[config.mk]
export PLATFORM = asap7
export DESIGN_NAME = nibble_serial_adder_flat
export DESIGN_NICKNAME = d
export VERILOG_FILES = /design/src/rtl/nibble_serial_adder_if.sv /design/src/rtl/nibble_serial_adder.sv /design/src/flat_wrapper.sv
export SDC_FILE = /design/constraint.sdc
export NUM_CORES = 1
export LEC_CHECK = 0
export BUFFER_PORTS_ARGS = -buffer_cell BUFx2_ASAP7_75t_R
export CORE_ASPECT_RATIO = 0.9
export CORE_MARGIN = 1.2
export CORE_UTILIZATION = 40
export CORNER = TC
export CTS_CLUSTER_DIAMETER = 8
export DETAILED_ROUTE_END_ITERATION = 12
export HOLD_SLACK_MARGIN = 12.0
export PLACE_DENSITY = 0.7
export RECOVER_POWER = 100
export SLEW_MARGIN = 10
export SYNTH_ARGS = -nofsm -noshare
export SYNTH_HDL_FRONTEND = slang
export SYNTH_SLANG_ARGS = --single-unit
export TNS_END_PERCENT = 20
[constraint.sdc]
# times in ps, capacitances in fF
create_clock -name clk -period 480 [get_ports clk]
set_input_delay 72 -clock clk [delete_from_list [all_inputs] [get_ports clk]]
set_output_delay 72 -clock clk [all_outputs]
set_load 1 [all_outputs]
[src/rtl/nibble_serial_adder_if.sv]
// nibble_serial_adder_if: operand/result handshake bundle for nibble_serial_adder.
// Latency: none, wires only.
// Backpressure: carries in_valid/in_ready and out_valid/out_ready pairs.
// Optional: NIBBLE_SERIAL_ADDER_SIGNED_OVF_EN adds the OVF result signal.
interface nibble_serial_adder_if #(
   parameter int WIDTH = 16
);
   logic             in_valid;
   logic             in_ready;
   logic [WIDTH-1:0] A;
   logic [WIDTH-1:0] B;
   logic             C0;
   logic             out_valid;
   logic             out_ready;
   logic [WIDTH-1:0] Sum;
   logic             C4;
`ifdef NIBBLE_SERIAL_ADDER_SIGNED_OVF_EN
   logic             OVF;
`endif

   // Adder side: consumes operands, produces results.
   modport slave (
      input  in_valid,
      input  A,
      input  B,
      input  C0,
      input  out_ready,
`ifdef NIBBLE_SERIAL_ADDER_SIGNED_OVF_EN
      output OVF,
`endif
      output in_ready,
      output out_valid,
      output Sum,
      output C4
   );

   // Requester side: supplies operands, consumes results.
   modport master (
      output in_valid,
      output A,
      output B,
      output C0,
      output out_ready,
`ifdef NIBBLE_SERIAL_ADDER_SIGNED_OVF_EN
      input  OVF,
`endif
      input  in_ready,
      input  out_valid,
      input  Sum,
      input  C4
   );
endinterface

[src/rtl/nibble_serial_adder.sv]
// nibble_serial_adder: WIDTH-bit add done one 4-bit slice per clock, LSB slice first.
// Latency: result valid WIDTH/4 cycles after the input handshake; II = WIDTH/4 + 2.
// Backpressure: in_ready only when idle; result held indefinitely while out_ready=0.
// Optional: NIBBLE_SERIAL_ADDER_SIGNED_OVF_EN adds a registered two's-complement OVF flag.
module nibble_serial_adder #(
   parameter int WIDTH = 16   // multiple of 4, at least 4
) (
   input  logic                 clk,
   input  logic                 rst,
   nibble_serial_adder_if.slave bus
);
   localparam int NIBBLES = WIDTH / 4;
   localparam int CW      = (NIBBLES > 1) ? $clog2(NIBBLES) : 1;
   // The accumulator holds only the slices already finished; the current slice
   // comes straight from the nibble adder, so it is WIDTH-4 bits wide.
   localparam int AW      = (WIDTH > 4) ? WIDTH - 4 : 1;
   localparam logic [CW-1:0] LAST_CNT = CW'(NIBBLES - 1);

   typedef enum logic [1:0] {IDLE, RUN, DONE} state_t;

   state_t           r_state;
   logic [WIDTH-1:0] r_a_sh;
   logic [WIDTH-1:0] r_b_sh;
   logic [AW-1:0]    r_acc;
   logic [WIDTH-1:0] r_sum;
   logic             r_carry;
   logic             r_c4;
   logic [CW-1:0]    r_cnt;

   logic [4:0]       w_nib;
   logic [WIDTH-1:0] w_result;
   logic [AW-1:0]    w_acc_next;
   logic             w_last;

`ifdef NIBBLE_SERIAL_ADDER_SIGNED_OVF_EN
   logic             r_sign_a;
   logic             r_sign_b;
   logic             r_ovf;
`endif

   // 4-bit ripple-carry slice: low nibbles of both shift registers plus the held carry.
   assign w_nib  = {1'b0, r_a_sh[3:0]} + {1'b0, r_b_sh[3:0]} + {4'd0, r_carry};
   assign w_last = (r_cnt == LAST_CNT);

   // Insert the new slice at the top of the result; on the last slice w_result is the full sum.
   generate
      if (WIDTH > 4) begin : g_wide
         assign w_result   = {w_nib[3:0], r_acc};
         assign w_acc_next = w_result[WIDTH-1:4];
      end else begin : g_narrow
         assign w_result   = w_nib[3:0];
         assign w_acc_next = '0;
      end
   endgenerate

   // Handshake flags decode registered state only, so no input reaches an output combinationally.
   assign bus.in_ready  = (r_state == IDLE);
   assign bus.out_valid = (r_state == DONE);
   assign bus.Sum       = r_sum;
   assign bus.C4        = r_c4;
`ifdef NIBBLE_SERIAL_ADDER_SIGNED_OVF_EN
   assign bus.OVF       = r_ovf;
`endif

   // Sequencer: capture operands, add one slice per cycle, hold result until consumed.
   always_ff @(posedge clk) begin
      if (rst) begin
         r_state  <= IDLE;
         r_a_sh   <= '0;
         r_b_sh   <= '0;
         r_acc    <= '0;
         r_sum    <= '0;
         r_carry  <= 1'b0;
         r_c4     <= 1'b0;
         r_cnt    <= '0;
`ifdef NIBBLE_SERIAL_ADDER_SIGNED_OVF_EN
         r_sign_a <= 1'b0;
         r_sign_b <= 1'b0;
         r_ovf    <= 1'b0;
`endif
      end else begin
         case (r_state)
            IDLE: begin
               if (bus.in_valid) begin
                  r_a_sh   <= bus.A;
                  r_b_sh   <= bus.B;
                  r_carry  <= bus.C0;
                  r_cnt    <= '0;
`ifdef NIBBLE_SERIAL_ADDER_SIGNED_OVF_EN
                  r_sign_a <= bus.A[WIDTH-1];
                  r_sign_b <= bus.B[WIDTH-1];
`endif
                  r_state  <= RUN;
               end
            end
            RUN: begin
               r_a_sh  <= r_a_sh >> 4;
               r_b_sh  <= r_b_sh >> 4;
               r_acc   <= w_acc_next;
               r_carry <= w_nib[4];
               r_cnt   <= r_cnt + CW'(1);
               if (w_last) begin
                  // Output registers only change here, so Sum/C4 stay put between results.
                  r_sum   <= w_result;
                  r_c4    <= w_nib[4];
`ifdef NIBBLE_SERIAL_ADDER_SIGNED_OVF_EN
                  r_ovf   <= (r_sign_a == r_sign_b) && (w_nib[3] != r_sign_a);
`endif
                  r_state <= DONE;
               end
            end
            DONE: begin
               if (bus.out_ready) begin
                  r_state <= IDLE;
               end
            end
            default: r_state <= IDLE;
         endcase
      end
   end
endmodule

[src/flat_wrapper.sv]
// flat-port wrapper written by rule: the top's interface ports become plain ports
module nibble_serial_adder_flat 
#(
   parameter int WIDTH = 16                               
)
  (clk, rst, bus_in_valid, bus_A, bus_B, bus_C0, bus_out_ready, bus_in_ready, bus_out_valid, bus_Sum, bus_C4);
  nibble_serial_adder_if #(.WIDTH(WIDTH)) bus_i ();
  input  logic clk;
  input  logic rst;
  input wire logic [$bits(bus_i.in_valid)-1:0] bus_in_valid;
  input wire logic [$bits(bus_i.A)-1:0] bus_A;
  input wire logic [$bits(bus_i.B)-1:0] bus_B;
  input wire logic [$bits(bus_i.C0)-1:0] bus_C0;
  input wire logic [$bits(bus_i.out_ready)-1:0] bus_out_ready;
  output wire logic [$bits(bus_i.in_ready)-1:0] bus_in_ready;
  output wire logic [$bits(bus_i.out_valid)-1:0] bus_out_valid;
  output wire logic [$bits(bus_i.Sum)-1:0] bus_Sum;
  output wire logic [$bits(bus_i.C4)-1:0] bus_C4;
  assign bus_i.in_valid = bus_in_valid;
  assign bus_i.A = bus_A;
  assign bus_i.B = bus_B;
  assign bus_i.C0 = bus_C0;
  assign bus_i.out_ready = bus_out_ready;
  assign bus_in_ready = bus_i.in_ready;
  assign bus_out_valid = bus_i.out_valid;
  assign bus_Sum = bus_i.Sum;
  assign bus_C4 = bus_i.C4;
  nibble_serial_adder #(.WIDTH(WIDTH)) u_core (.clk(clk), .rst(rst), .bus(bus_i));
endmodule
==> results of run 1 <==
## sequential cells by signal, summed over array words and instances (netlist names)
name and count:
u_core.bus.Sum 16, u_core.r_carry 1, u_core.r_acc 12, u_core.r_cnt 2, u_core.bus.C4 1, u_core.r_b_sh 16, u_core.r_state 2, u_core.r_a_sh 16
## routing by layer
layer  track usage  wire length, um  vias to the layer above
M7               0                0                        -
M6               0                0                        0
M5          0.0258               38                        0
M4          0.0271               67                       36
M3           0.111              355                      141
M2           0.137              345                     1588
M1               -                -                     1279
## power groups by stage
| stage | clock network (W) | registers [W] | logic [W] |
|---|---|---|---|
| after floorplan | 0 | 0.000187 | 0.0000457 |
| after global placement | 0 | 0.000189 | 0.0000525 |
| after detailed placement | 0 | 0.000189 | 0.0000529 |
| after CTS | 0.000123 | 0.000183 | 0.0000531 |
| after global routing | 0.000128 | 0.000183 | 0.0000562 |
| final | 0.000122 | 0.000183 | 0.0000530 |
## cell usage in the layout (no fill, tap or decap), types with 5 or more instances in the layout
cell type / count
AND2x2_ASAP7_75t_R: 5
AND3x1_ASAP7_75t_R: 27
AO21x1_ASAP7_75t_R: 22
AO32x1_ASAP7_75t_R: 5
BUFx2_ASAP7_75t_R: 60
BUFx4_ASAP7_75t_R: 9
DFFHQNx1_ASAP7_75t_R: 66
INVx1_ASAP7_75t_R: 62
NAND2x1_ASAP7_75t_R: 51
NOR2x1_ASAP7_75t_R: 6
OA211x2_ASAP7_75t_R: 51
OA21x2_ASAP7_75t_R: 9
OAI21x1_ASAP7_75t_R: 5
OR3x1_ASAP7_75t_R: 6
## stage by stage
stage	power [W]	util
after floorplan	0.000233	-
after global placement	0.000241	0.457
after detailed placement	0.000242	0.457
after CTS	0.000358	0.474
after global routing	0.000367	0.473
final	0.000357	0.473
## how the worst max path moves through the flow
stage	from	to	slack, ps
2_1_floorplan	u_core.r_b_sh[0]$_SDFFE_PP0P_	u_core.r_acc[11]$_SDFFE_PP0P_	164
3_3_place_gp	u_core.r_state[0]$_SDFFE_PP0P_	u_core.r_carry$_SDFFE_PP0P_	151
3_5_place_dp	u_core.r_state[0]$_SDFFE_PP0P_	u_core.r_carry$_SDFFE_PP0P_	146
4_1_cts	u_core.r_state[0]$_SDFFE_PP0P_	u_core.r_carry$_SDFFE_PP0P_	148
5_1_grt	u_core.r_state[1]$_SDFFE_PP0P_	u_core.bus.Sum[14]$_SDFFE_PP0P_	68
6_report	u_core.r_state[1]$_SDFFE_PP0P_	u_core.bus.Sum[14]$_SDFFE_PP0P_	85
## final cells by class
cell class / count / area, sq um
Inverter: 63 / 2.77
Multi-Input combinational cell: 204 / 20.7
Sequential cell: 66 / 19.2
Clock buffer: 16 / 1.82
Timing Repair Buffer: 61 / 4.49
Tap cell: 72 / 2.10
Fill cell: 582 / 57.0
## cells by family (layout without fill, tap and decap cells)
logic type	Yosys count	in the layout	synth area share
adder cells (fa/ha/maj)	5	5	0.0194
AO/OA/AOI/OAI	97	97	0.238
XOR/XNOR	2	2	0.00711
AND/OR/NAND/NOR	100	100	0.195
buffers and inverters	91	140	0.114
flip-flops	66	66	0.427
==> impl_metrics.tcl, run 1 <==
set metrics [dict create \
    path_class "reg -> reg" \
    post-synth-top-count-cell "DFFHQNx1_ASAP7_75t_R" \
    design.die.area_sq_um 170 \
    initialDrtViolationCount 109 \
    synth_cells 361 \
    power-per-cell-area_nw_per_um2 6980 \
    fin_crit_sh 0.823 \
    timing.final.ws_setup_ps 84.8 \
    mappedNetlistNets 401 \
    h-tree-depth 3 \
    path_buf_inv 1 \
    max_clock_freq_mhz 2530 \
    synth.top_cells.by_area "DFFHQNx1_ASAP7_75t_R, OA211x2_ASAP7_75t_R, NAND2x1_ASAP7_75t_R" \
    cts_tree "built" \
    io_pins 56 \
    yosysWarnings 1 \
    min_delay_startpoint "bus_B[12]" \
    leakage_nw 43.9 \
    fp.coreArea_sq_um 108 \
    floorplan.die.width_um 13.6 \
    firstDrtPassIters 3 \
    outcome "finished, final reports clean" \
    critPathTopFamily "simple AND/OR/NAND/NOR gates" \
    postSynthAreaPerCell_sq_um 0.125 \
    netlist.top_cell.by_area "DFFHQNx1_ASAP7_75t_R" \
    cell_by_cell_listing_of_the_critical_path "INVx1 > OR4x1 > OR2x2 > OA211x2" \
    detailed_place.area_sq_um 49.4 \
    routed_via_count 3044 \
    clk_latency_ps 61 \
    buffer_ports.inserted 55 \
    cp-start-kind "flip-flop" \
    worst_setup_path_end_kind "flip-flop" \
    number_of_buffers_added_to_fix_hold_violations_after_cts 0 \
    crit_path_top_delay_cell "OR4x1_ASAP7_75t_R" \
    worst_r2r_endpoint "u_core.bus.Sum[14]$_SDFFE_PP0P_" \
    cts.clk_slew.worst_paths_ps 21 \
    fin_tns_setup_ps 0 \
    finish.cell_count_without_fillers 482 \
    globalRoute.totalOverflow 0 \
    holdPathStages 2 \
    setup_violations 0 \
    maxSlewViolCount 0 \
    final_weighted_congestion_in_routability_driven_placement 0.519 \
    postLayoutCellArea_sq_um 51.1 \
    worst_r2r_startpoint "u_core.r_state[1]$_SDFFE_PP0P_" \
    ir_drop_v 0.00249 \
    synth_top_area_frac 0.427 \
    synth.distinct_cells 26 \
    grt_setup_unrepaired "no" \
    clock-skew-final_ps 3.38 \
    clockBufferDepth 2 \
    final.hold.worst_slack_ps 29.6 \
    synth_ff_type "DFFHQNx1_ASAP7_75t_R" \
    kind_of_path_behind_the_tightest_hold_check "in -> reg" \
    setup.reg_to_reg.worst_slack_ps 85 \
    crit_path_max_fanout 32 \
    clock_group_share_of_total_power 0.340 \
    area_growth_pct 13.3 \
    drive_gt1_frac 0.363 \
    switching_power_w 0.0000888 \
    first_pass_grt_wire_length_um 1330 \
    start_util 0.417 \
    dpl.hpwl_um 556 \
    power_report.internal_total_w 0.000268 \
    route.detailed.wl_per_inst_um 1.67 \
    clock_sinks 66 \
    drcViolationCount 0 \
    route.antenna.remaining_nets 0 \
    clk_tree_root_cell "BUFx4_ASAP7_75t_R" \
    timing.critical_path.arrival_ps 453 \
    critical-path-max-stage-delay_ps 138 \
    placement.setup.worst_slack_ps 146 \
    power.sequential.fraction 0.511 \
    dpl.cell_count 466 \
    ys_async_sr_fraction 0 \
    cts-buffers-inserted 9 \
    synth.cells.most_frequent "DFFHQNx1_ASAP7_75t_R, INVx1_ASAP7_75t_R, NAND2x1_ASAP7_75t_R, OA211x2_ASAP7_75t_R, AND3x1_ASAP7_75t_R" \
    via_count_of_the_first_global_routing_pass 2920 \
    r2r.worst_path.cells 4 \
    worstHoldEndpoint "u_core.r_b_sh[12]$_SDFFE_PP0P_" \
    netlist_area_sq_um 45.1 \
    worst_margin_pin_slew_ps 263 \
    max-cap-violations 0 \
    synth_seq_cells 66 \
    cp.required_ps 538 \
    postCtsSetupBuffers 0 \
    nets 445 \
    worst_slew_margin_rel 0.178 \
    antennaDiodeCount 0 \
    placementRows 36 \
    post_cts.resized_instances 0 \
    swShare 0.249 \
    grt_start_max_net_pins 54 \
    finalWirelength_um 806 \
    synth_sequential_area_ratio 0.427 \
    vias_per_cell 6.32 \
    grt_usage 0.0610 \
    share_of_total_power_in_combinational_logic 0.148 \
    die_h_um 12.5 \
    period_needed_ps 395 \
    cp.depth 4 \
    finalHoldViolCount 0 \
]
No activity file was read; power rests on OpenSTA's default activity.
==> run 2, diff against run 1 <==
clock period = 399 ps   (was 480 ps; I/O delays follow)
==> impl_metrics.tcl, run 2 (synthesis results as in run 1) <==
set metrics [dict create \
    outcome "finished, final reports clean" \
    firstDrtPassIters 4 \
    final_common_cell "DFFHQNx1_ASAP7_75t_R" \
    multi_input_area_sq_um 20.7 \
    cp-start-kind "flip-flop" \
    clock_sinks 66 \
    clockBufferDepth 2 \
    worst_slew_margin_rel 0.172 \
    setup.reg_to_reg.worst_slack_ps 70 \
    fin_crit_sh 0.829 \
    clk_tree_root_cell "BUFx4_ASAP7_75t_R" \
    start_util 0.417 \
    setup_violations 0 \
    via_count_of_the_first_global_routing_pass 2931 \
    route.antenna.remaining_nets 0 \
    first_pass_grt_wire_length_um 1330 \
    globalRoute.totalOverflow 0 \
    dpl.hpwl_um 567 \
    area_growth_pct 13.4 \
    cts.clk_slew.worst_paths_ps 23 \
    worst_r2r_startpoint "u_core.r_state[0]$_SDFFE_PP0P_" \
    worst_setup_path_end_kind "output port" \
    initialDrtViolationCount 82 \
    h-tree-depth 3 \
    ir_drop_v 0.00283 \
    detailed_place.area_sq_um 49.5 \
    routed_via_count 3066 \
    number_of_buffers_added_to_fix_hold_violations_after_cts 0 \
    die_h_um 12.5 \
    cell_by_cell_listing_of_the_critical_path "BUFx2 > AND2x2 > BUFx2" \
    max_clock_freq_mhz 3020 \
    cp.depth 3 \
    most_used_cells_in_the_layout_excluding_fill_and_tap_cells "DFFHQNx1_ASAP7_75t_R, INVx1_ASAP7_75t_R, BUFx2_ASAP7_75t_R" \
    design.die.area_sq_um 170 \
    finalWirelength_um 806 \
    path_class "reg -> out" \
    crit_path_top_delay_cell "DFFHQNx1_ASAP7_75t_R" \
    max-cap-violations 0 \
    drcViolationCount 0 \
    clock-skew-final_ps 4.05 \
    final_weighted_congestion_in_routability_driven_placement 0.515 \
    critPathTopFamily "buffers and inverters" \
    floorplan.die.width_um 13.6 \
    crit_path_max_fanout 35 \
    min_delay_startpoint "bus_B[12]" \
    critPathLaunch "u_core.r_state[1]$_SDFFE_PP0P_" \
    layout.filler_cells 574 \
    grt_usage 0.0606 \
    post_cts.resized_instances 0 \
    path_buf_inv 2 \
    cts-buffers-inserted 9 \
    timing.final.ws_setup_ps 68.3 \
    postLayoutCellArea_sq_um 51.1 \
    antennaDiodeCount 0 \
    worst_margin_pin_slew_ps 265 \
    critical-path-max-stage-delay_ps 63 \
    finalHoldViolCount 0 \
    nets 445 \
    fp.coreArea_sq_um 108 \
    clk_latency_ps 62 \
    postCtsSetupBuffers 0 \
    kind_of_path_behind_the_tightest_hold_check "in -> reg" \
    placement.setup.worst_slack_ps 74.4 \
    p_total_w 0.000425 \
    cts_tree "built" \
    power-per-cell-area_nw_per_um2 8320 \
    cell_repeated_most_along_the_worst_path "BUFx2_ASAP7_75t_R" \
    grt_setup_unrepaired "no" \
    maxSlewViolCount 0 \
    seqCellArea_sq_um 19.2 \
    vias_per_cell 6.36 \
    buffer_ports.inserted 55 \
    finalCoreUtilization 0.473 \
    worst_r2r_endpoint "u_core.bus.Sum[14]$_SDFFE_PP0P_" \
    cp.required_ps 339 \
    r2r.worst_path.cells 3 \
    drive_gt1_frac 0.366 \
    leakage_nw 44.0 \
    placementRows 36 \
    cp-endpoint "bus_in_ready" \
    fin_tns_setup_ps 0 \
    route.detailed.wl_per_inst_um 1.67 \
    period_needed_ps 331 \
    timing.critical_path.arrival_ps 271 \
    grt_start_max_net_pins 43 \
    io_pins 56 \
]
[run 2: cell count changes in the layout (fill, tap and decap cells not counted), sizes merged]
cell  previous run  this run
BUF             77        72
INV             63        68
[run 2: per-stage QoR]
stage	hold slack [ps]	instances
3_3_place_gp	59.0	466
5_1_grt	12.4	482
2_1_floorplan	56.4	361
3_5_place_dp	59.3	466
4_1_cts	15.1	482
6_report	15.5	482
[run 2: how the worst min path moves through the flow]
| stage | end | slack [ps] | depth (start not counted) |
|---|---|---|---|
| global placement | u_core.r_a_sh[8]$_SDFFE_PP0P_ | 59 | 1 |
| floorplan | u_core.r_a_sh[10]$_SDFFE_PP0P_ | 56 | 1 |
| global route | u_core.r_b_sh[15]$_SDFFE_PP0P_ | 12 | 2 |
| detailed placement | u_core.r_a_sh[8]$_SDFFE_PP0P_ | 59 | 1 |
| CTS | u_core.r_b_sh[12]$_SDFFE_PP0P_ | 15 | 2 |
| finish | u_core.r_b_sh[12]$_SDFFE_PP0P_ | 15 | 2 |
[run 2: layout make-up]
class                           instances  share of cell area
Timing Repair Buffer                   61              0.0889
Clock inverter                          5             0.00827
Multi-Input combinational cell        204               0.405
Tap cell                               72              0.0410
Sequential cell                        66               0.376
Clock buffer                           11              0.0259
Inverter                               63              0.0547
[run 2: where the power goes]
group          switching, W  leakage [nW]  internal, W
clock             0.0000751          2.17    0.0000675
combinational     0.0000308          27.0    0.0000328
sequential       0.00000970          14.8     0.000209
total              0.000116          44.0     0.000310
[run 2: routing by layer]
| layer | wire length [um] | GRT usage | vias to the layer above |
|---|---|---|---|
| M1 | - | - | 1279 |
| M2 | 350 | 0.146 | 1598 |
| M3 | 349 | 0.106 | 152 |
| M4 | 73 | 0.0262 | 37 |
| M5 | 32 | 0.0219 | 0 |
| M6 | 0 | 0 | 0 |
| M7 | 0 | 0 | - |
==> run 3, diff against run 2 <==
PLACE_DENSITY = 0.73   (was 0.7)
clock period = 285 ps   (was 399 ps; I/O delays follow)
==> impl_metrics.tcl, run 3 (synthesis results as in run 1) <==
set metrics [dict create \
    crit_path_top_delay_cell "DFFHQNx1_ASAP7_75t_R" \
    worst_slew_margin_rel 0.513 \
    initialDrtViolationCount 176 \
    power-per-cell-area_nw_per_um2 12100 \
    worst_margin_pin_slew_ps 156 \
    max-cap-violations 0 \
    io_pins 56 \
    cell_repeated_most_along_the_worst_path "FAx1_ASAP7_75t_R" \
    drcViolationCount 0 \
    worst_r2r_endpoint "u_core.r_acc[11]$_SDFFE_PP0P_" \
    floorplan.die.width_um 13.6 \
    routed_via_count 3192 \
    cp-start-kind "flip-flop" \
    grt_usage 0.0607 \
    first_pass_grt_wire_length_um 1330 \
    kind_of_path_behind_the_tightest_hold_check "in -> reg" \
    path_buf_inv 2 \
    holdPathStages 3 \
    clockBufferDepth 2 \
    critPathLaunch "u_core.r_carry$_SDFFE_PP0P_" \
    min_delay_startpoint "bus_A[15]" \
    setup.reg_to_reg.worst_slack_ps -27 \
    firstDrtPassIters 3 \
    dpl.cell_count 474 \
    critPathTopFamily "adder cells" \
    outcome "finished with violations" \
    timing.critical_path.arrival_ps 364 \
    max_clock_freq_mhz 3200 \
    detailed_place.area_sq_um 50.4 \
    grt_setup_unrepaired "yes" \
    layout.filler_cells 530 \
    h-tree-depth 3 \
    finalCoreUtilization 0.493 \
    detailroute.wirelength.m3_um 362 \
    cp.required_ps 337 \
    period_needed_ps 312 \
    vias_per_cell 6.37 \
    dpl.hpwl_um 567 \
    leakage_nw 47.5 \
    failed_checks "negative setup slack" \
    r2r.worst_path.cells 9 \
    p_total_w 0.000644 \
    finalWirelength_um 821 \
    route.antenna.remaining_nets 0 \
    path_class "reg -> reg" \
    critical-path-max-stage-delay_ps 62 \
    cts.clk_slew.worst_paths_ps 22 \
    area_growth_pct 18.1 \
    postLayoutCellArea_sq_um 53.3 \
    finish.cell_count_without_fillers 501 \
    via_count_of_the_first_global_routing_pass 2882 \
    grt_start_max_net_pins 54 \
    buffer_ports.inserted 55 \
    fin_crit_sh 1.09 \
    worst_setup_path_end_kind "flip-flop" \
    cts-buffers-inserted 9 \
    setup_violations 25 \
    detailroute.wirelength.m4_um 77 \
    final_weighted_congestion_in_routability_driven_placement 0.521 \
    multi_input_area_sq_um 20.7 \
    start_util 0.417 \
    clock_sinks 66 \
    most_used_cells_in_the_layout_excluding_fill_and_tap_cells "BUFx2_ASAP7_75t_R, DFFHQNx1_ASAP7_75t_R, INVx1_ASAP7_75t_R" \
    route.detailed.wl_per_inst_um 1.64 \
    globalRoute.totalOverflow 0 \
    seqCellArea_sq_um 19.2 \
    finalHoldViolCount 0 \
    nets 464 \
    timing.final.ws_setup_ps -27.0 \
    cts_tree "built" \
    crit_path_max_fanout 2 \
    m2_length_um 347 \
    final_common_cell "BUFx2_ASAP7_75t_R" \
    fp.coreArea_sq_um 108 \
    worstHoldEndpoint "u_core.r_a_sh[15]$_SDFFE_PP0P_" \
    clk_tree_root_cell "BUFx4_ASAP7_75t_R" \
    drive_gt1_frac 0.396 \
    clock-skew-final_ps 3.68 \
    antennaDiodeCount 0 \
    clk_latency_ps 62 \
    maxSlewViolCount 0 \
    fin_tns_setup_ps -203 \
    design.die.area_sq_um 170 \
    cell_by_cell_listing_of_the_critical_path "INVx2 > FAx1 > INVx1 > FAx1 > FAx1 > XOR2x2 > XNOR2x2 > OR3x1 > NAND2x1" \
    worst_r2r_startpoint "u_core.r_carry$_SDFFE_PP0P_" \
    placementRows 36 \
    die_h_um 12.5 \
    ir_drop_v 0.00471 \
]
[run 3: worst max-delay path by stage]
stage	cells past startpoint	endpoint	slack [ps]
floorplan	9	u_core.bus.Sum[15]$_SDFFE_PP0P_	-29
detailed placement	9	u_core.bus.Sum[15]$_SDFFE_PP0P_	-33
global placement	9	u_core.bus.Sum[15]$_SDFFE_PP0P_	-27
CTS	9	u_core.bus.Sum[15]$_SDFFE_PP0P_	-25
global route	9	u_core.bus.Sum[15]$_SDFFE_PP0P_	-37
finish	9	u_core.r_acc[11]$_SDFFE_PP0P_	-27
[run 3: area by class of cell]
| cell class | count | area share |
|---|---|---|
| multi-input combinational | 204 | 0.389 |
| sequential | 66 | 0.361 |
| timing repair buffer | 80 | 0.117 |
| inverter | 63 | 0.0523 |
| tap | 72 | 0.0394 |
| clock buffer | 14 | 0.0386 |
| clock inverter | 2 | 0.00274 |
[run 3: power by group]
part | internal, W | switching [W] | total [W]
Combinational | 0.0000513 | 0.0000458 | 0.0000971
Sequential | 0.000293 | 0.0000126 | 0.000306
Clock | 0.000142 | 0.0000992 | 0.000241
[run 3: per-layer routing]
layer  GRT usage  share of wire  up-vias
M3         0.106           0.44      159
M1             -              -     1317
M4        0.0240          0.094       34
M6             0              0        0
M7             0              0        -
M2         0.146           0.42     1682
M5        0.0241          0.041        0
[run 3: worst min-delay path, cell delays in order]
cell and delay [ps]:
BUFx2_ASAP7_75t_R 15, BUFx2_ASAP7_75t_R 17, AO32x1_ASAP7_75t_R 18
[run 3: stage by stage]
step / hold WS, ps / worst slack (ps)
2_1_floorplan: 49.7 / -29.2
3_3_place_gp: 58.6 / -26.9
3_5_place_dp: 57.8 / -33.0
4_1_cts: 15.1 / -25.2
5_1_grt: 12.5 / -37.3
6_report: 15.4 / -27.0
[run 3: repair_timing]
item                                    CTS  global route
hold buffers                              8             0
pin swaps                                 5             0
gates resized for setup                   1             0
endpoints found under the setup margin    4             5
endpoints found under the hold margin     9             0
setup buffers                             3             0
